This design was run with a modified .lib file in place of the original IHP SG13G2 PDK's. Gate delays, capacitances and power were changed (see the excerpt below), so these are not the results of the original IHP SG13G2. The PDK's .lef, .gds and wire RC files are unchanged.

==> config.mk <==
export PLATFORM = ihp-sg13g2
export DESIGN_NAME = regfile_scoreboard_flat
export DESIGN_NICKNAME = d
export VERILOG_FILES = /design/src/rtl/regfile_scoreboard_pkg.sv /design/src/rtl/regfile_scoreboard_if.sv /design/src/rtl/regfile_sb_array.sv /design/src/rtl/regfile_scoreboard.sv /design/src/flat_wrapper.sv
export SDC_FILE = /design/constraint.sdc
export NUM_CORES = 2
export LEC_CHECK = 0
export BUFFER_PORTS_ARGS = -buffer_cell sg13g2_buf_2
export CAP_MARGIN = 25
export CORE_UTILIZATION = 60
export DETAILED_ROUTE_END_ITERATION = 12
export LIB_FILES = /design/modified/sg13g2_stdcell_typ_1p20V_25C.lib
export PLACE_DENSITY = 0.88
export SLEW_MARGIN = 25
export SYNTH_ARGS = -nofsm -noshare
export SYNTH_HDL_FRONTEND = slang
export SYNTH_HIERARCHICAL = 1
export SYNTH_SLANG_ARGS = --single-unit
==> constraint.sdc <==
create_clock -name clk -period 4.6 [get_ports clk]
set_input_delay 0.23 -clock clk [delete_from_list [all_inputs] [get_ports clk]]
set_output_delay 0.23 -clock clk [all_outputs]
set_load 0.05 [all_outputs]
==> src/rtl/regfile_scoreboard_pkg.sv <==
// Shared definitions for the register file with issue scoreboard.
package regfile_scoreboard_pkg;

  localparam int XLEN_DEFAULT  = 32;
  localparam int NREGS_DEFAULT = 32;

  // Register 0 is hard-wired to zero and can never be busy
  localparam int REG_ZERO = 0;

  typedef enum logic {
    CLEAR = 1'b0,
    READY = 1'b1
  } state_t;

endpackage

==> src/rtl/regfile_scoreboard_if.sv <==
// Bundle of read, write, issue and status signals around the register file.
interface regfile_scoreboard_if
  import regfile_scoreboard_pkg::*;
#(
  parameter int XLEN  = XLEN_DEFAULT,
  parameter int NREGS = NREGS_DEFAULT
);
  localparam int AW = $clog2(NREGS);

  logic            clr_req;
  logic            ready;
  logic [AW-1:0]   rs1_addr;
  logic [AW-1:0]   rs2_addr;
  logic [XLEN-1:0] rs1_data;
  logic [XLEN-1:0] rs2_data;
  logic            rs1_busy;
  logic            rs2_busy;
  logic            we;
  logic [AW-1:0]   rd_addr;
  logic [XLEN-1:0] rd_data;
  logic            iss_valid;
  logic [AW-1:0]   iss_rd;
  logic [AW:0]     pend_cnt;

  modport master (
    output clr_req, rs1_addr, rs2_addr, we, rd_addr, rd_data, iss_valid, iss_rd,
    input  ready, rs1_data, rs2_data, rs1_busy, rs2_busy, pend_cnt
  );

  modport slave (
    input  clr_req, rs1_addr, rs2_addr, we, rd_addr, rd_data, iss_valid, iss_rd,
    output ready, rs1_data, rs2_data, rs1_busy, rs2_busy, pend_cnt
  );

endinterface

==> src/rtl/regfile_sb_array.sv <==
// Register storage: two asynchronous read ports, one synchronous write port,
// register 0 always reads zero and ignores writes. Contents are not reset;
// the owner zeroes them by walking the addresses.
module regfile_sb_array
  import regfile_scoreboard_pkg::*;
#(
  parameter int XLEN  = XLEN_DEFAULT,
  parameter int NREGS = NREGS_DEFAULT,
  parameter int AW    = $clog2(NREGS)
) (
  input  logic            clk,
  input  logic            wen,
  input  logic [AW-1:0]   waddr,
  input  logic [XLEN-1:0] wdata,
  input  logic [AW-1:0]   raddr1,
  input  logic [AW-1:0]   raddr2,
  output logic [XLEN-1:0] rdata1,
  output logic [XLEN-1:0] rdata2
);
  localparam logic [AW-1:0] ZERO_ADDR = AW'(REG_ZERO);

  logic [XLEN-1:0] mem [NREGS];

  // Commit a write on the rising edge, never touching register 0
  always_ff @(posedge clk) begin
    if (wen && (waddr != ZERO_ADDR)) begin
      mem[waddr] <= wdata;
    end
  end

  // Read both ports straight from the array with register 0 forced to zero
  always_comb begin
    rdata1 = (raddr1 == ZERO_ADDR) ? '0 : mem[raddr1];
    rdata2 = (raddr2 == ZERO_ADDR) ? '0 : mem[raddr2];
  end

endmodule

==> src/rtl/regfile_scoreboard.sv <==
// Register file with per-register busy scoreboard, pending counter,
// optional write-to-read forwarding and a clear walk that zeroes the array.
module regfile_scoreboard
  import regfile_scoreboard_pkg::*;
#(
  parameter int XLEN   = XLEN_DEFAULT,
  parameter int NREGS  = NREGS_DEFAULT,
  parameter int BYPASS = 1
) (
  input logic                 clk,
  input logic                 rst,
  regfile_scoreboard_if.slave bus
);
  localparam int AW = $clog2(NREGS);
  localparam logic [AW-1:0] ZERO_ADDR  = AW'(REG_ZERO);
  localparam logic [AW-1:0] FIRST_ADDR = AW'(1);
  localparam logic [AW-1:0] LAST_ADDR  = AW'(NREGS - 1);

  state_t          state, state_nxt;
  logic [AW-1:0]   idx, idx_nxt;
  logic [NREGS-1:0] busy, busy_nxt;
  logic [AW:0]     pend, pend_nxt;

  logic            ready_int;
  logic            wr_fire, iss_fire;
  logic            byp1, byp2;
  logic            arr_we;
  logic [AW-1:0]   arr_waddr;
  logic [XLEN-1:0] arr_wdata;
  logic [XLEN-1:0] arr_rdata1, arr_rdata2;

  regfile_sb_array #(
    .XLEN  (XLEN),
    .NREGS (NREGS),
    .AW    (AW)
  ) u_array (
    .clk    (clk),
    .wen    (arr_we),
    .waddr  (arr_waddr),
    .wdata  (arr_wdata),
    .raddr1 (bus.rs1_addr),
    .raddr2 (bus.rs2_addr),
    .rdata1 (arr_rdata1),
    .rdata2 (arr_rdata2)
  );

  // Clear-walk state and index; reset always restarts the walk at register 1
  always_ff @(posedge clk or posedge rst) begin
    if (rst) begin
      state <= CLEAR;
      idx   <= FIRST_ADDR;
    end else begin
      state <= state_nxt;
      idx   <= idx_nxt;
    end
  end

  // Advance the walk one register per cycle; a clear request restarts it
  always_comb begin
    state_nxt = state;
    idx_nxt   = idx;
    case (state)
      CLEAR: begin
        if (bus.clr_req) begin
          idx_nxt = FIRST_ADDR;
        end else if (idx == LAST_ADDR) begin
          state_nxt = READY;
          idx_nxt   = FIRST_ADDR;
        end else begin
          idx_nxt = idx + FIRST_ADDR;
        end
      end
      READY: begin
        if (bus.clr_req) begin
          state_nxt = CLEAR;
          idx_nxt   = FIRST_ADDR;
        end
      end
      default: begin
        state_nxt = CLEAR;
        idx_nxt   = FIRST_ADDR;
      end
    endcase
  end

  // Steer the array write port: zeroes during the walk, user writes when ready
  always_comb begin
    ready_int = 1'b0;
    arr_we    = 1'b0;
    arr_waddr = idx;
    arr_wdata = '0;
    case (state)
      CLEAR: begin
        arr_we = 1'b1;
      end
      READY: begin
        ready_int = 1'b1;
        arr_we    = bus.we && (bus.rd_addr != ZERO_ADDR);
        arr_waddr = bus.rd_addr;
        arr_wdata = bus.rd_data;
      end
      default: begin
        ready_int = 1'b0;
      end
    endcase
  end

  // Qualify writes and issues; writes and issues to register 0 are dropped
  always_comb begin
    wr_fire  = ready_int && bus.we && (bus.rd_addr != ZERO_ADDR);
    iss_fire = ready_int && bus.iss_valid && (bus.iss_rd != ZERO_ADDR);
  end

  // Next busy bits and their population count; an issue overrides a same-cycle write
  always_comb begin
    busy_nxt = busy;
    if (ready_int && bus.clr_req) begin
      busy_nxt = '0;
    end else begin
      if (wr_fire) busy_nxt[bus.rd_addr] = 1'b0;
      if (iss_fire) busy_nxt[bus.iss_rd] = 1'b1;
    end
    busy_nxt[REG_ZERO] = 1'b0;
    pend_nxt = '0;
    for (int i = 0; i < NREGS; i++) begin
      pend_nxt = pend_nxt + (AW+1)'(busy_nxt[i]);
    end
  end

  // Scoreboard bits and counter update together so they always agree
  always_ff @(posedge clk or posedge rst) begin
    if (rst) begin
      busy <= '0;
      pend <= '0;
    end else begin
      busy <= busy_nxt;
      pend <= pend_nxt;
    end
  end

  // Read outputs with optional forwarding of the in-flight write
  always_comb begin
    byp1 = (BYPASS != 0) && wr_fire && (bus.rs1_addr == bus.rd_addr);
    byp2 = (BYPASS != 0) && wr_fire && (bus.rs2_addr == bus.rd_addr);
    bus.ready    = ready_int;
    bus.pend_cnt = pend;
    bus.rs1_data = !ready_int ? '0 : (byp1 ? bus.rd_data : arr_rdata1);
    bus.rs2_data = !ready_int ? '0 : (byp2 ? bus.rd_data : arr_rdata2);
    bus.rs1_busy = busy[bus.rs1_addr] && !byp1;
    bus.rs2_busy = busy[bus.rs2_addr] && !byp2;
  end

endmodule

==> src/flat_wrapper.sv <==
// flat-port wrapper written by rule: the top's interface ports become plain ports
module regfile_scoreboard_flat import regfile_scoreboard_pkg::*;
#(
  parameter int XLEN   = XLEN_DEFAULT,
  parameter int NREGS  = NREGS_DEFAULT,
  parameter int BYPASS = 1
)
  (clk, rst, bus_clr_req, bus_rs1_addr, bus_rs2_addr, bus_we, bus_rd_addr, bus_rd_data, bus_iss_valid, bus_iss_rd, bus_ready, bus_rs1_data, bus_rs2_data, bus_rs1_busy, bus_rs2_busy, bus_pend_cnt);
  regfile_scoreboard_if #(.XLEN(XLEN), .NREGS(NREGS)) bus_i ();
  input logic clk;
  input logic rst;
  input wire logic [$bits(bus_i.clr_req)-1:0] bus_clr_req;
  input wire logic [$bits(bus_i.rs1_addr)-1:0] bus_rs1_addr;
  input wire logic [$bits(bus_i.rs2_addr)-1:0] bus_rs2_addr;
  input wire logic [$bits(bus_i.we)-1:0] bus_we;
  input wire logic [$bits(bus_i.rd_addr)-1:0] bus_rd_addr;
  input wire logic [$bits(bus_i.rd_data)-1:0] bus_rd_data;
  input wire logic [$bits(bus_i.iss_valid)-1:0] bus_iss_valid;
  input wire logic [$bits(bus_i.iss_rd)-1:0] bus_iss_rd;
  output wire logic [$bits(bus_i.ready)-1:0] bus_ready;
  output wire logic [$bits(bus_i.rs1_data)-1:0] bus_rs1_data;
  output wire logic [$bits(bus_i.rs2_data)-1:0] bus_rs2_data;
  output wire logic [$bits(bus_i.rs1_busy)-1:0] bus_rs1_busy;
  output wire logic [$bits(bus_i.rs2_busy)-1:0] bus_rs2_busy;
  output wire logic [$bits(bus_i.pend_cnt)-1:0] bus_pend_cnt;
  assign bus_i.clr_req = bus_clr_req;
  assign bus_i.rs1_addr = bus_rs1_addr;
  assign bus_i.rs2_addr = bus_rs2_addr;
  assign bus_i.we = bus_we;
  assign bus_i.rd_addr = bus_rd_addr;
  assign bus_i.rd_data = bus_rd_data;
  assign bus_i.iss_valid = bus_iss_valid;
  assign bus_i.iss_rd = bus_iss_rd;
  assign bus_ready = bus_i.ready;
  assign bus_rs1_data = bus_i.rs1_data;
  assign bus_rs2_data = bus_i.rs2_data;
  assign bus_rs1_busy = bus_i.rs1_busy;
  assign bus_rs2_busy = bus_i.rs2_busy;
  assign bus_pend_cnt = bus_i.pend_cnt;
  regfile_scoreboard #(.XLEN(XLEN), .NREGS(NREGS), .BYPASS(BYPASS)) u_core (.clk(clk), .rst(rst), .bus(bus_i));
endmodule
==> ihp-sg13g2_excerpts/config.mk <==
# Excerpt of ihp-sg13g2/config.mk
# A value set with ?= is a default, which the design's own settings replace.
export DONT_USE_CELLS += \
sg13g2_lgcp_1 \
sg13g2_sighold \
sg13g2_slgcp_1 \
sg13g2_dfrbp_2
export CORE_MARGIN ?= 17.5
export PLACE_DENSITY ?= 0.65
export MIN_ROUTING_LAYER    ?= Metal2
export MAX_ROUTING_LAYER    ?= Metal5
==> ihp-sg13g2_excerpts/tech.lef <==
# Excerpt of ihp-sg13g2/lef/sg13g2_tech.lef
LAYER Metal2
  TYPE ROUTING ;
  DIRECTION VERTICAL ;
  PITCH 0.48 ;
  WIDTH 0.20 ;
END Metal2
LAYER Metal3
  TYPE ROUTING ;
  DIRECTION HORIZONTAL ;
  PITCH 0.42 ;
  WIDTH 0.20 ;
END Metal3
LAYER Metal4
  TYPE ROUTING ;
  DIRECTION VERTICAL ;
  PITCH 0.48 ;
  WIDTH 0.20 ;
END Metal4
LAYER Metal5
  TYPE ROUTING ;
  DIRECTION HORIZONTAL ;
  PITCH 0.42 ;
  WIDTH 0.20 ;
END Metal5
# Excerpt of ihp-sg13g2/lef/sg13g2_stdcell.lef
SITE CoreSite
  CLASS CORE ;
  SIZE 0.48 BY 3.78 ;
END CoreSite
==> ihp-sg13g2_excerpts/setRC.tcl <==
# Excerpt of ihp-sg13g2/setRC.tcl
# Resistance in kohm and capacitance in pF, per um of wire. Final timing uses extracted values instead.
set_layer_rc -layer Metal2 -resistance 2.53519E-03 -capacitance 1.69121E-04
set_layer_rc -layer Metal3 -resistance 1.54329E-03 -capacitance 1.82832E-04
set_layer_rc -layer Metal4 -resistance 6.31424E-04 -capacitance 1.66454E-04
set_layer_rc -layer Metal5 -resistance 6.84051E-04 -capacitance 8.57431E-05
set_wire_rc -signal -resistance 2.07259E-03 -capacitance 1.73072E-04
set_wire_rc -clock -resistance 2.48603E-03 -capacitance 1.44812E-04
==> ihp-sg13g2_excerpts/modified/cells.lib <==
/* Modified .lib (not the original IHP SG13G2 values) */
/* An excerpt, not the whole library; the values are the modified ones that the flow read. Cells:
   for some kinds of gate, the type with the most instances after synthesis. Some cells of the worst
   setup path after synthesis are included. Some of that path's arcs have their delay table, with
   only the index points near the path's slews and loads. Of an arc's conditions, only those that
   set its delay on the path are kept. The other tables are samples, cut to their first index
   points. Other cells, attributes and tables are omitted. */
/* /design/modified/sg13g2_stdcell_typ_1p20V_25C.lib (modified) */
library (sg13g2_stdcell_typ_1p20V_25C) {
  delay_model : table_lookup;
  capacitive_load_unit (1,pf);
  leakage_power_unit : "1pW";
  time_unit : "1ns";
  voltage_unit : "1V";
  nom_voltage : 1.2;
  power_lut_template (POWER_7x7ds1) {
    variable_1 : input_transition_time;
    variable_2 : total_output_net_capacitance;
  }
  lu_table_template (TIMING_DELAY_7x7ds1) {
    variable_1 : input_net_transition;
    variable_2 : total_output_net_capacitance;
  }
  power_lut_template (passive_POWER_7x1ds1) {
    variable_1 : input_transition_time;
  }
  cell (sg13g2_a22oi_1) {
    area : 10.8486;
    cell_leakage_power : 241.625;
    pin (Y) {
      direction : "output";
      function : "!((A1*A2)+(B1*B2))";
      timing () {
        related_pin : "A1";
        timing_sense : negative_unate;
        timing_type : combinational;
        when : "(A2 * B1)";
        cell_fall (TIMING_DELAY_7x7ds1) {
          index_1 ("0.0966, 0.174");
          index_2 ("0.001, 0.0234, 0.039");
          values ( \
            "0.0859774, 0.205331, 0.278326", \
            "0.109007, 0.247604, 0.324274" \
          );
        }
      }
    }
    pin (A1) {
      direction : "input";
      capacitance : 0.00304154;
    }
    pin (A2) {
      direction : "input";
      capacitance : 0.00303378;
    }
    pin (B1) {
      direction : "input";
      capacitance : 0.00297711;
    }
    pin (B2) {
      direction : "input";
      capacitance : 0.00295508;
    }
  }
  cell (sg13g2_and2_1) {
    area : 9.072;
    cell_leakage_power : 213.296;
    pin (X) {
      direction : "output";
      function : "(A*B)";
      internal_power () {
        related_pin : "B";
        rise_power (POWER_7x7ds1) {
          index_1 ("0.0186, 0.0966");
          index_2 ("0.001, 0.0234, 0.039");
          values ( \
            "0.00754897, 0.00793777, 0.00794004", \
            "0.0073108, 0.00765885, 0.00775191" \
          );
        }
      }
    }
    pin (A) {
      direction : "input";
      capacitance : 0.00279682;
    }
    pin (B) {
      direction : "input";
      capacitance : 0.00278973;
    }
  }
  cell (sg13g2_and3_2) {
    area : 12.7008;
    pin (X) {
      direction : "output";
      function : "(A*B*C)";
      timing () {
        related_pin : "A";
        timing_sense : positive_unate;
        timing_type : combinational;
        cell_rise (TIMING_DELAY_7x7ds1) {
          index_1 ("0.0186, 0.0966");
          index_2 ("0.001, 0.0468");
          values ( \
            "0.0896472, 0.160511", \
            "0.117349, 0.188746" \
          );
        }
      }
    }
    pin (A) {
      direction : "input";
      capacitance : 0.00280991;
    }
    pin (B) {
      direction : "input";
      capacitance : 0.00277636;
    }
    pin (C) {
      direction : "input";
      capacitance : 0.00278062;
    }
  }
  cell (sg13g2_buf_1) {
    area : 7.2576;
    cell_leakage_power : 136.793;
    pin (X) {
      direction : "output";
      function : "A";
    }
    pin (A) {
      direction : "input";
      capacitance : 0.00208232;
    }
  }
  cell (sg13g2_buf_2) {
    area : 9.072;
    pin (X) {
      direction : "output";
      function : "A";
      timing () {
        related_pin : "A";
        timing_sense : positive_unate;
        timing_type : combinational;
        cell_rise (TIMING_DELAY_7x7ds1) {
          index_1 ("0.0186, 0.0966");
          index_2 ("0.001, 0.0468");
          values ( \
            "0.0594324, 0.133774", \
            "0.0991189, 0.174606" \
          );
        }
      }
    }
    pin (A) {
      direction : "input";
      capacitance : 0.00240972;
    }
  }
  cell (sg13g2_dfrbpq_1) {
    area : 48.9888;
    cell_leakage_power : 745.353;
    pin (Q) {
      direction : "output";
      function : "IQ";
      timing () {
        related_pin : "CLK";
        timing_sense : non_unate;
        timing_type : rising_edge;
        cell_rise (TIMING_DELAY_7x7ds1) {
          index_1 ("0.0186, 0.0966");
          index_2 ("0.0648, 0.108");
          values ( \
            "0.282863, 0.383279", \
            "0.314703, 0.415184" \
          );
        }
      }
    }
    pin (CLK) {
      direction : "input";
      capacitance : 0.00265889;
      internal_power () {
        rise_power (passive_POWER_7x1ds1) {
          index_1 ("0.0186, 0.0966, 0.174");
          values ( \
            "0.00662808, 0.0063963, 0.00641214" \
          );
        }
      }
    }
    pin (D) {
      direction : "input";
      capacitance : 0.00136284;
    }
    pin (RESET_B) {
      direction : "input";
      capacitance : 0.00488319;
    }
    ff (IQ,IQN) {
      clear : "RESET_B'";
      clocked_on : "CLK";
      next_state : "D";
    }
  }
  cell (sg13g2_inv_1) {
    area : 5.4432;
    cell_leakage_power : 112.146;
    pin (Y) {
      direction : "output";
      function : "!(A)";
      timing () {
        related_pin : "A";
        timing_sense : negative_unate;
        timing_type : combinational;
        cell_rise (TIMING_DELAY_7x7ds1) {
          index_1 ("0.0186, 0.0966, 0.174");
          index_2 ("0.001, 0.0234");
          values ( \
            "0.0232381, 0.0959335", \
            "0.0450117, 0.143938", \
            "0.055889, 0.181964" \
          );
        }
      }
    }
    pin (A) {
      direction : "input";
      capacitance : 0.00286745;
    }
  }
  cell (sg13g2_mux2_1) {
    area : 18.144;
    cell_leakage_power : 295.607;
    pin (X) {
      direction : "output";
      function : "(!S*A0)+(S*A1)";
      timing () {
        related_pin : "S";
        timing_sense : negative_unate;
        timing_type : combinational;
        when : "(A0 * !A1)";
        cell_fall (TIMING_DELAY_7x7ds1) {
          index_1 ("0.0186, 0.0966, 0.174");
          index_2 ("0.001, 0.0234, 0.039");
          values ( \
            "0.126132, 0.186262, 0.219138", \
            "0.156513, 0.216577, 0.249564", \
            "0.175872, 0.235829, 0.268951" \
          );
        }
      }
      internal_power () {
        related_pin : "S";
        rise_power (POWER_7x7ds1) {
          index_1 ("0.0186, 0.0966, 0.174");
          index_2 ("0.001, 0.0234, 0.039");
          values ( \
            "0.00771525, 0.00803876, 0.00806214", \
            "0.00763762, 0.00794472, 0.00799436", \
            "0.0076111, 0.00785802, 0.00791038" \
          );
        }
      }
    }
    pin (A0) {
      direction : "input";
      capacitance : 0.00239127;
    }
    pin (A1) {
      direction : "input";
      capacitance : 0.00248076;
    }
    pin (S) {
      direction : "input";
      capacitance : 0.00434327;
    }
  }
  cell (sg13g2_nand2_1) {
    area : 7.2576;
    cell_leakage_power : 168.991;
    pin (Y) {
      direction : "output";
      function : "!(A*B)";
    }
    pin (A) {
      direction : "input";
      capacitance : 0.00274163;
    }
    pin (B) {
      direction : "input";
      capacitance : 0.00282921;
    }
  }
  cell (sg13g2_nand3b_1) {
    area : 12.7008;
    pin (Y) {
      direction : "output";
      function : "!(!A_N*B*C)";
      timing () {
        related_pin : "C";
        timing_sense : negative_unate;
        timing_type : combinational;
        cell_fall (TIMING_DELAY_7x7ds1) {
          index_1 ("0.0186, 0.0966, 0.174");
          index_2 ("0.001, 0.0234");
          values ( \
            "0.0566206, 0.184532", \
            "0.0801084, 0.213334", \
            "0.0958142, 0.237846" \
          );
        }
      }
    }
    pin (A_N) {
      direction : "input";
      capacitance : 0.00211143;
    }
    pin (B) {
      direction : "input";
      capacitance : 0.00282444;
    }
    pin (C) {
      direction : "input";
      capacitance : 0.00284035;
    }
  }
  cell (sg13g2_nor2_1) {
    area : 7.2576;
    cell_leakage_power : 119.41;
    pin (Y) {
      direction : "output";
      function : "!(A+B)";
    }
    pin (A) {
      direction : "input";
      capacitance : 0.00328393;
    }
    pin (B) {
      direction : "input";
      capacitance : 0.00315258;
    }
  }
  cell (sg13g2_nor2_2) {
    area : 10.8864;
    pin (Y) {
      direction : "output";
      function : "!(A+B)";
      timing () {
        related_pin : "B";
        timing_sense : negative_unate;
        timing_type : combinational;
        cell_rise (TIMING_DELAY_7x7ds1) {
          index_1 ("0.0186, 0.0966, 0.174");
          index_2 ("0.001, 0.0234");
          values ( \
            "0.034167, 0.109249", \
            "0.0567434, 0.146566", \
            "0.0683606, 0.177774" \
          );
        }
      }
    }
    pin (A) {
      direction : "input";
      capacitance : 0.00626759;
    }
    pin (B) {
      direction : "input";
      capacitance : 0.00605267;
    }
  }
  cell (sg13g2_o21ai_1) {
    area : 9.072;
    cell_leakage_power : 179.829;
    pin (Y) {
      direction : "output";
      function : "!((A1+A2)*B1)";
      timing () {
        related_pin : "A1";
        timing_sense : negative_unate;
        timing_type : combinational;
        cell_fall (TIMING_DELAY_7x7ds1) {
          index_1 ("0.174, 0.3294");
          index_2 ("0.001, 0.0234");
          values ( \
            "0.0925826, 0.212487", \
            "0.114814, 0.262185" \
          );
        }
      }
    }
    pin (A1) {
      direction : "input";
      capacitance : 0.00286582;
    }
    pin (A2) {
      direction : "input";
      capacitance : 0.00283951;
    }
    pin (B1) {
      direction : "input";
      capacitance : 0.00272819;
    }
  }
  cell (sg13g2_or2_1) {
    area : 9.072;
    cell_leakage_power : 127.533;
    pin (X) {
      direction : "output";
      function : "(A+B)";
      timing () {
        related_pin : "A";
        timing_sense : positive_unate;
        timing_type : combinational;
        cell_rise (TIMING_DELAY_7x7ds1) {
          index_1 ("0.0186, 0.0966, 0.174");
          index_2 ("0.001, 0.0234");
          values ( \
            "0.0636944, 0.138245", \
            "0.105689, 0.180832", \
            "0.132772, 0.208896" \
          );
        }
      }
    }
    pin (A) {
      direction : "input";
      capacitance : 0.00264156;
    }
    pin (B) {
      direction : "input";
      capacitance : 0.00245792;
    }
  }
  cell (sg13g2_tiehi) {
    area : 7.2576;
    cell_leakage_power : 70.8406;
    pin (L_HI) {
      direction : "output";
      function : "1";
    }
  }
  cell (sg13g2_xnor2_1) {
    area : 14.5152;
    cell_leakage_power : 305.784;
    pin (Y) {
      direction : "output";
      function : "!(A^B)";
      timing () {
        related_pin : "B";
        timing_sense : positive_unate;
        timing_type : combinational;
        when : "A";
        cell_rise (TIMING_DELAY_7x7ds1) {
          index_1 ("0.0966, 0.174, 0.3294");
          index_2 ("0.001, 0.0234, 0.039");
          values ( \
            "0.134444, 0.226007, 0.283903", \
            "0.16305, 0.255811, 0.313985", \
            "0.203456, 0.299564, 0.357457" \
          );
        }
      }
      timing () {
        related_pin : "B";
        timing_sense : non_unate;
        timing_type : combinational;
        cell_rise (TIMING_DELAY_7x7ds1) {
          index_1 ("0.0966, 0.174, 0.3294");
          index_2 ("0.001, 0.0234");
          values ( \
            "0.101088, 0.289739", \
            "0.124871, 0.335666", \
            "0.157059, 0.416067" \
          );
        }
      }
    }
    pin (A) {
      direction : "input";
      capacitance : 0.00494718;
    }
    pin (B) {
      direction : "input";
      capacitance : 0.00447771;
    }
  }
}
# results with the modified .lib
Word level (Yosys, flattened, before mapping):

Memory sizes are Yosys's and may differ from the RTL's.
Cells that the tools add are included.

* memory bits (writable): 1024
* ROM bits: 0
* register bits after elaboration: 43
* bits in latches: 0
* memories kept: 1
* output and inout port bits: 73

* divide/modulo/power cells: 0
* $mul: 0
* add/sub/neg operators: 31
* bitwise gates (word level): 4
* equality and inequality tests: 4
* shift operators: 0
* muxes and demuxes: 32
* magnitude comparators: 6
* reduce and logical (&&, ||, !) cells: 20

Memories
* u_core.u_array.mem: words 32, width 32, rd ports 2, clocked after memory_dff 0, write ports 1, RTL line regfile_sb_array.sv:22 `logic [XLEN-1:0] mem [NREGS];`

Operator list (number)
* $mux 32: 11
* $add 6x1->6: 29
* $and 32x32->32: 1
* $not 32->32: 1
* $or 32x32->32: 1
* $lt 5x6->1 const B: 4
* $mux 5: 4
* $reduce_bool 5->1: 3
* $logic_and 1x1->1: 13
* $bmux 1 s5: 2
* $demux 1 s5: 2
* $eq 5x5->1: 2
* $ge 5x1->1 const B: 2
* $logic_not 5->1: 2
* $mux 1: 10
* $pmux 5 s2: 1
* $add 5x1->5 const B: 1
* $eq 5x5->1 const B: 1
* $pmux 1 s2: 2
* $add 1x1->2: 1
* $logic_not 1->1: 2
* $ne 2x2->1 const B: 1
* $not 1->1: 1

Logic depth before layout (Yosys ltp):

* depth in word-level cells: 41
* gate-level depth with buffers: 20
* mapped depth without buffers: 17

Hierarchy:

The synthesis kept the hierarchy.

Modules (own cells, without submodules)
* regfile_sb_array: cells an instance 3736, seq. area each 48596.9 um^2, times used 1, area an instance 99830.7 um^2
* regfile_scoreboard: cells an instance 685, seq. area each 2057.5 um^2, times used 1, area an instance 9742.0 um^2

Worst setup path after synthesis:

No wires, ideal clock.

* kind: flip-flop to flip-flop
* start point: register u_core.state
* end point: register u_core.pend[4], in the netlist u_core/bus.pend_cnt[4]
* required time: 4494 ps
* slack: 1168 ps
* arrival: 3326 ps
* path buffers: 2
* cell stages (with the launch flop): 19
* cells stage by stage: dfrbpq_1 -> buf_16 -> and3_2 -> buf_2 -> nand3b_1 -> a22oi_1 -> xnor2_1 -> mux2_1 -> xnor2_1 -> xnor2_1 -> xnor2_1 -> xnor2_1 -> xnor2_1 -> a21oi_2 -> nor2_2 -> a22oi_1 -> a221oi_1 -> o21ai_1 -> a21oi_1

* longest elaborated chain between the ends: 38
* elaborated cells on any way between the ends: 41
* those cells by class: add/sub: 30; mux: 5; bitwise: 1; reduce/logical: 5

RTL lines
* from (decl): RTL line regfile_scoreboard.sv:19 `state_t state, state_nxt;`
* from (signal assigned): RTL line regfile_scoreboard.sv:53 `state <= state_nxt;`
* $mux 1 *: RTL line regfile_scoreboard.sv:92 `case (state)`
* $logic_and 1x1->1 (2 in a row): RTL line regfile_scoreboard.sv:110 `wr_fire = ready_int && bus.we && (bus.rd_addr != ZERO_ADDR);`
* $mux 32: RTL line regfile_scoreboard.sv:120 `if (wr_fire) busy_nxt[bus.rd_addr] = 1'b0;`
* $mux 32: RTL line regfile_scoreboard.sv:117 `if (ready_int && bus.clr_req) begin`
* $or 32x32->32 (no line)
* $mux 32: RTL line regfile_scoreboard.sv:121 `if (iss_fire) busy_nxt[bus.iss_rd] = 1'b1;`
* $mux 32 *: RTL line regfile_scoreboard.sv:117
* $add 1x1->2: RTL line regfile_scoreboard.sv:126 `pend_nxt = pend_nxt + (AW+1)'(busy_nxt[i]);`
* $add 6x1->6 (28 in a row): RTL line regfile_scoreboard.sv:126
* $add 6x1->6 *: RTL line regfile_scoreboard.sv:126
* net u_core.pend_nxt[4]: RTL line regfile_scoreboard.sv:22 `logic [AW:0] pend, pend_nxt;`
* to (signal assigned): RTL line regfile_scoreboard.sv:137 `pend <= pend_nxt;`
* to (decl): RTL line regfile_scoreboard.sv:22

The timed path passes the listed nets; every way through them passes the cells marked *. The select of a mux whose other input is x is not followed.
A chain may end at the register's enable or synchronous reset.

Worst setup path in the final report:

* start point: register u_core.state
* end point: register u_core.pend[3], in the netlist u_core/bus.pend_cnt[3]

The elaborated chain is that of the path after synthesis.

The excerpt's cells in the synthesized netlist:

Cells by type
* mux2_1: number 1278, total area 23188.0 um^2
* dfrbpq_1: number 1034, total area 50654.4 um^2
* buf_1: number 183, total area 1328.1 um^2
* and2_1: number 166, total area 1506.0 um^2
* nand2_1: number 138, total area 1001.5 um^2
* a22oi_1: number 115, total area 1247.6 um^2
* o21ai_1: number 115, total area 1043.3 um^2
* nor2_1: number 108, total area 783.8 um^2
* buf_2: number 62, total area 562.5 um^2
* xnor2_1: number 44, total area 638.7 um^2
* inv_1: number 27, total area 147.0 um^2
* nor2_2: number 13, total area 141.5 um^2
* or2_1: number 12, total area 108.9 um^2
* nand3b_1: number 11, total area 139.7 um^2
* and3_2: number 2, total area 25.4 um^2
* tiehi: number 1, total area 7.3 um^2
* types not in the excerpt (25): number 1112, total area 27049.1 um^2
* total: number 4421, total area 109572.7 um^2

Worst setup path after synthesis, arc by arc:

No wires, ideal clock.

* kind: flip-flop to flip-flop
* clock arrival at the launching flip-flop: 0.0000 ns

Arcs
* dfrbpq_1: timing arc CLK -> Q, edge in and out rise -> rise, slew at the input 0.0000 ns, load capacitance 0.0660 pF, cell delay 0.2779 ns, arrival at the output 0.2779 ns
* buf_16: timing arc A -> X, edge in and out rise -> rise, slew at the input 0.2299 ns, load capacitance 0.0305 pF, cell delay 0.1452 ns, arrival at the output 0.4232 ns
* and3_2: timing arc A -> X, edge in and out rise -> rise, slew at the input 0.0336 ns, load capacitance 0.0024 pF, cell delay 0.0972 ns, arrival at the output 0.5204 ns
* buf_2: timing arc A -> X, edge in and out rise -> rise, slew at the input 0.0263 ns, load capacitance 0.0206 pF, cell delay 0.0952 ns, arrival at the output 0.6155 ns
* nand3b_1: timing arc C -> Y, edge in and out rise -> fall, slew at the input 0.0564 ns, load capacitance 0.0028 pF, cell delay 0.0787 ns, arrival at the output 0.6943 ns
* a22oi_1: timing arc B1 -> Y, edge in and out fall -> rise, slew at the input 0.0565 ns, load capacitance 0.0139 pF, cell delay 0.1690 ns, arrival at the output 0.8632 ns
* xnor2_1: timing arc B -> Y, edge in and out rise -> rise, slew at the input 0.1773 ns, load capacitance 0.0089 pF, cell delay 0.2001 ns, arrival at the output 1.0633 ns
* mux2_1: timing arc S -> X, edge in and out rise -> fall, slew at the input 0.1676 ns, load capacitance 0.0049 pF, cell delay 0.1848 ns, arrival at the output 1.2481 ns
* xnor2_1: timing arc A -> Y, edge in and out fall -> rise, slew at the input 0.0376 ns, load capacitance 0.0107 pF, cell delay 0.1589 ns, arrival at the output 1.4070 ns
* xnor2_1: timing arc B -> Y, edge in and out rise -> rise, slew at the input 0.1688 ns, load capacitance 0.0045 pF, cell delay 0.1756 ns, arrival at the output 1.5825 ns
* xnor2_1: timing arc B -> Y, edge in and out rise -> rise, slew at the input 0.1224 ns, load capacitance 0.0164 pF, cell delay 0.2440 ns, arrival at the output 1.8266 ns
* xnor2_1: timing arc A -> Y, edge in and out rise -> rise, slew at the input 0.2313 ns, load capacitance 0.0203 pF, cell delay 0.3253 ns, arrival at the output 2.1519 ns
* xnor2_1: timing arc A -> Y, edge in and out rise -> rise, slew at the input 0.2820 ns, load capacitance 0.0202 pF, cell delay 0.3442 ns, arrival at the output 2.4961 ns
* a21oi_2: timing arc A2 -> Y, edge in and out rise -> fall, slew at the input 0.2917 ns, load capacitance 0.0088 pF, cell delay 0.1466 ns, arrival at the output 2.6427 ns
* nor2_2: timing arc B -> Y, edge in and out fall -> rise, slew at the input 0.0878 ns, load capacitance 0.0195 pF, cell delay 0.1270 ns, arrival at the output 2.7698 ns
* a22oi_1: timing arc A1 -> Y, edge in and out rise -> fall, slew at the input 0.1155 ns, load capacitance 0.0029 pF, cell delay 0.1021 ns, arrival at the output 2.8718 ns
* a221oi_1: timing arc A2 -> Y, edge in and out fall -> rise, slew at the input 0.0679 ns, load capacitance 0.0112 pF, cell delay 0.2583 ns, arrival at the output 3.1302 ns
* o21ai_1: timing arc A1 -> Y, edge in and out rise -> fall, slew at the input 0.2342 ns, load capacitance 0.0029 pF, cell delay 0.1125 ns, arrival at the output 3.2427 ns
* a21oi_1: timing arc A2 -> Y, edge in and out fall -> rise, slew at the input 0.0649 ns, load capacitance 0.0014 pF, cell delay 0.0834 ns, arrival at the output 3.3261 ns

* arrival: 3.3261 ns
* required time: 4.4943 ns
* slack: 1.1682 ns

# results with the modified .lib
==> results.md <==
* Start point of the critical path: u_core/state$_DFF_PP0_
* Final hold slack at 0.08255 ns
* Routed Antenna Nets at 0
* FF+latch area at 0.05065 sq mm
* Fin crit period at 4.239 ns
* Reg2reg start: u_core/state$_DFF_PP0_
* Layout area overhead at 12.13%
* Max Clock Skew at roughly 0.014 ns
* Data required time of the worst path at between 4 and 5 ns
* HPWL Detailed at 185500 um
* First-pass GRT wire length at around 370000 um
* Maxcap violations at 0
* Max-Slew Margin vs Limit at a little over half
* Die height at around 460 um
* Core area at roughly 0.18 sq mm
* Via count at approximately 43000
* Worst slew pin tran at about 1.2 ns
* Final setup vio count at 0
* Top post-synthesis cells by area: dfrbpq_1 (46%), mux2_1 (21%), mux4_1 (15%)
* Postcts setup bufs at 0
* Pwr Total at 15.79 mW
* Reg2Reg Depth at 16
* Hold Fails Final Rpt at 0
* GR Overflow Total at 0
* DR pass1 iterations at 5
* Worst R2R Setup Slack at about 0.36 ns
* Fin worst setup slack at about 0.36 ns
* RSZ-0062 raised after global routing: false
* HP Class: in -> reg
* Post-synth top area cell: dfrbpq_1
* Tap Cells at 0
* Top fanout value on the critical path at 8
* Crit path to: u_core/bus.pend_cnt[3]$_DFF_PP0_
* Yosys cell types at 41
* Post-Route WL at 254900 um
* Post-synthesis mux area share at 36.60%
* Leakage at ~5700 nW
* Yosys warning count at 6
* Initial antenna violation count at 0
* DP Worst Slack at between 0.2 and 0.3 ns
* Main combinational cell family by area after synthesis: multiplexers
* Power Dens Cells at between 100 and 150 mW/mm^2
* CTS root buf: buf_16
* Post-synth top area share at between 40% and 50%
* Yosys reg bits at around 1000
* Initial DRC Count at between 3000 and 4000
* PortBufs at 128
* Residual DRC count at 0
* Metal4 WL at approximately 21000 um
* Cell row count at approximately 110
* Routed WL per cell at between 40 and 50 um
* Routed wl Metal3 at approximately 110000 um
* Largest net degree at the start of global routing at 17
* XOR/XNOR Fraction of Synth Area at 0.8081%
* Clk sinks at around 1000
* CTS buffer count at roughly 180
* Max Clock Freq at about 240 MHz
* Ant diodes at 0
* Skew-Pair Late Insertion Delay at approximately 0.43 ns
* Worst Path Arrival at 4.55 ns
* Ratio of cells with drive above 1 in the final layout at about 6.2%
* Multi-input gate area at 0.05095 sq mm
* Failing checks: fanout limit
* Metal2 WL at roughly 120000 um
* Post-Synthesis Cell Area at 0.1096 sq mm
* Crit. End Element: flop
* Die width at about 460 um
* Crit path kind: reg -> reg
* Clock slew at reported path FFs at around 0.030 ns
* Total GRT Usage at about 15%
* Fillers at 7194
* Worst VDD drop at roughly 2.7 mV
* Die area at approximately 0.21 sq mm
* Initial core utilization at a little over 60%
* FF-to-FF End: u_core/bus.pend_cnt[3]$_DFF_PP0_
* Top Metal Used: Metal5
* Fin Setup TNS at 0 ns
* Final net count at around 5900
* Post-synthesis compound-gate area fraction at approximately 4%
* Top FF cell, synth: dfrbpq_1
* Max-fanout violation count at 1
* Avg Cell Area, Syn at 24.79 sq um
* CTS tree: built
* Max Root-Sink Buffers at 4
* Vias in the first global route at roughly 43000
* Slew Viols, Final at 0
* Post_cts resized at 0
* Simple-Gate Fraction of Synth Area at between 4 and 5%
* RePlAce Congestion at 0.5564
* Crit share post-route at between 90 and 100%
* Mapped Cells at 4421
* Max H-tree Level at 5
* Outcome: finished, violations left
* CP startpoint kind: flop
* DR vias/cell at 7.396
* # IOs at 130
* Register area share after synthesis at between 40 and 50%
[worst max-delay path, cell delays in order (launching register included)]
cell	delay, ns
dfrbpq_1	0.21
buf_1	0.19
and2_1	0.15
nand4_1	0.15
a22oi_1	0.29
xor2_1	0.30
xnor2_1	0.20
nor3_1	0.09
o21ai_1	0.15
xnor2_1	0.30
xnor2_1	0.40
xnor2_1	0.33
xnor2_1	0.21
xnor2_1	0.43
a22oi_1	0.19
a221oi_1	0.33
xnor2_1	0.21
[Yosys cell counts, types with 27 or more instances]
cell type and count:
mux2_1 1278, dfrbpq_1 1034, mux4_1 444, buf_1 183
and2_1 166, buf_8 154, nand2_1 138, buf_4 122
a22oi_1 115, o21ai_1 115, nor2_1 108, a21oi_1 84
a221oi_1 84, buf_2 62, nand2b_1 48, xnor2_1 44
nand3_1 37, inv_1 27
[logic make-up after synthesis]
kind of cell	Yosys count
buffers and inverters	561
DFF	1034
and+or+nand+nor	624
muxes	1722
other	2
AOI/OAI and AO/OA	417
xor gates and xnor gates	61
[layout make-up]
class | instances | area share, %
multi-input combinational | 2824 | 41.47
sequential | 1034 | 41.23
clock buffer | 182 | 6.719
tie | 993 | 5.865
timing repair buffer | 739 | 4.589
inverter | 29 | 0.1344
[power by group]
group	switching [mW]	total, mW	internal (mW)
combinational	0.697	1.31	0.613
clock	2.78	7.04	4.26
sequential	0.0503	7.44	7.39
[what timing repair did]
item,CTS,global route
endpoints found under the hold margin,1,0
hold buffers,1,0
setup endpoints to repair,0,0
[cell usage in the layout (no fill, tap or decap), types with 2 or more instances in the layout]
master	instances
nand3b_1	11
mux4_1	444
o21ai_1	115
or2_2	2
tiehi	992
or4_1	2
nand2_2	4
nor3_1	23
buf_16	182
a21oi_1	84
mux2_1	1278
nor2_1	108
and4_1	2
nor2b_1	18
xnor2_1	44
nand4_1	10
nand2b_1	48
and3_2	2
a22oi_1	115
xor2_1	17
or2_1	12
a221oi_1	84
dfrbpq_1	1034
or3_1	10
nand3_1	37
nand2_1	138
and2_1	166
inv_1	27
nor3_2	4
nor4_1	7
buf_1	594
a21o_1	18
nor2b_2	7
buf_2	143
nor2_2	13
[how the worst min path moves through the flow]
stage	start	end	cells after the start
after detailed placement	u_core/u_array/mem[24][28]$_DFFE_PP_	u_core/u_array/mem[24][28]$_DFFE_PP_	1
after global routing	bus_rd_data[19]	u_core/u_array/mem[24][19]$_DFFE_PP_	3
after CTS	bus_rd_data[19]	u_core/u_array/mem[24][19]$_DFFE_PP_	3
after global placement	u_core/u_array/mem[17][23]$_DFFE_PP_	u_core/u_array/mem[17][23]$_DFFE_PP_	1
after floorplan	u_core/u_array/mem[17][7]$_DFFE_PP_	u_core/u_array/mem[17][7]$_DFFE_PP_	1
final	bus_rd_data[19]	u_core/u_array/mem[24][19]$_DFFE_PP_	3
[flip-flops by register name, summed over array words and instances, names as in the netlist]
name                 count
u_core/idx               5
u_core/u_array/mem     992
u_core/state             1
u_core/busy             31
u_core/bus.pend_cnt      5
[layer usage]
layer | up-vias | track usage [%]
Metal4 | 103 | 1.742
Metal1 | 19586 | -
Metal5 | - | 0.1057
Metal3 | 2476 | 23.21
Metal2 | 20738 | 35.88
[metrics by stage]
step | area (sq um) | util (%) | std cells
floorplan | 116800 | - | 5412
global placement | 114600 | 63.43 | 5618
detailed placement | 114600 | 63.43 | 5618
CTS | 122900 | 68.01 | 5801
global route | 122900 | 68.01 | 5801
finish | 122900 | 68.01 | 5801
No activity file was read; power rests on OpenSTA's default activity.
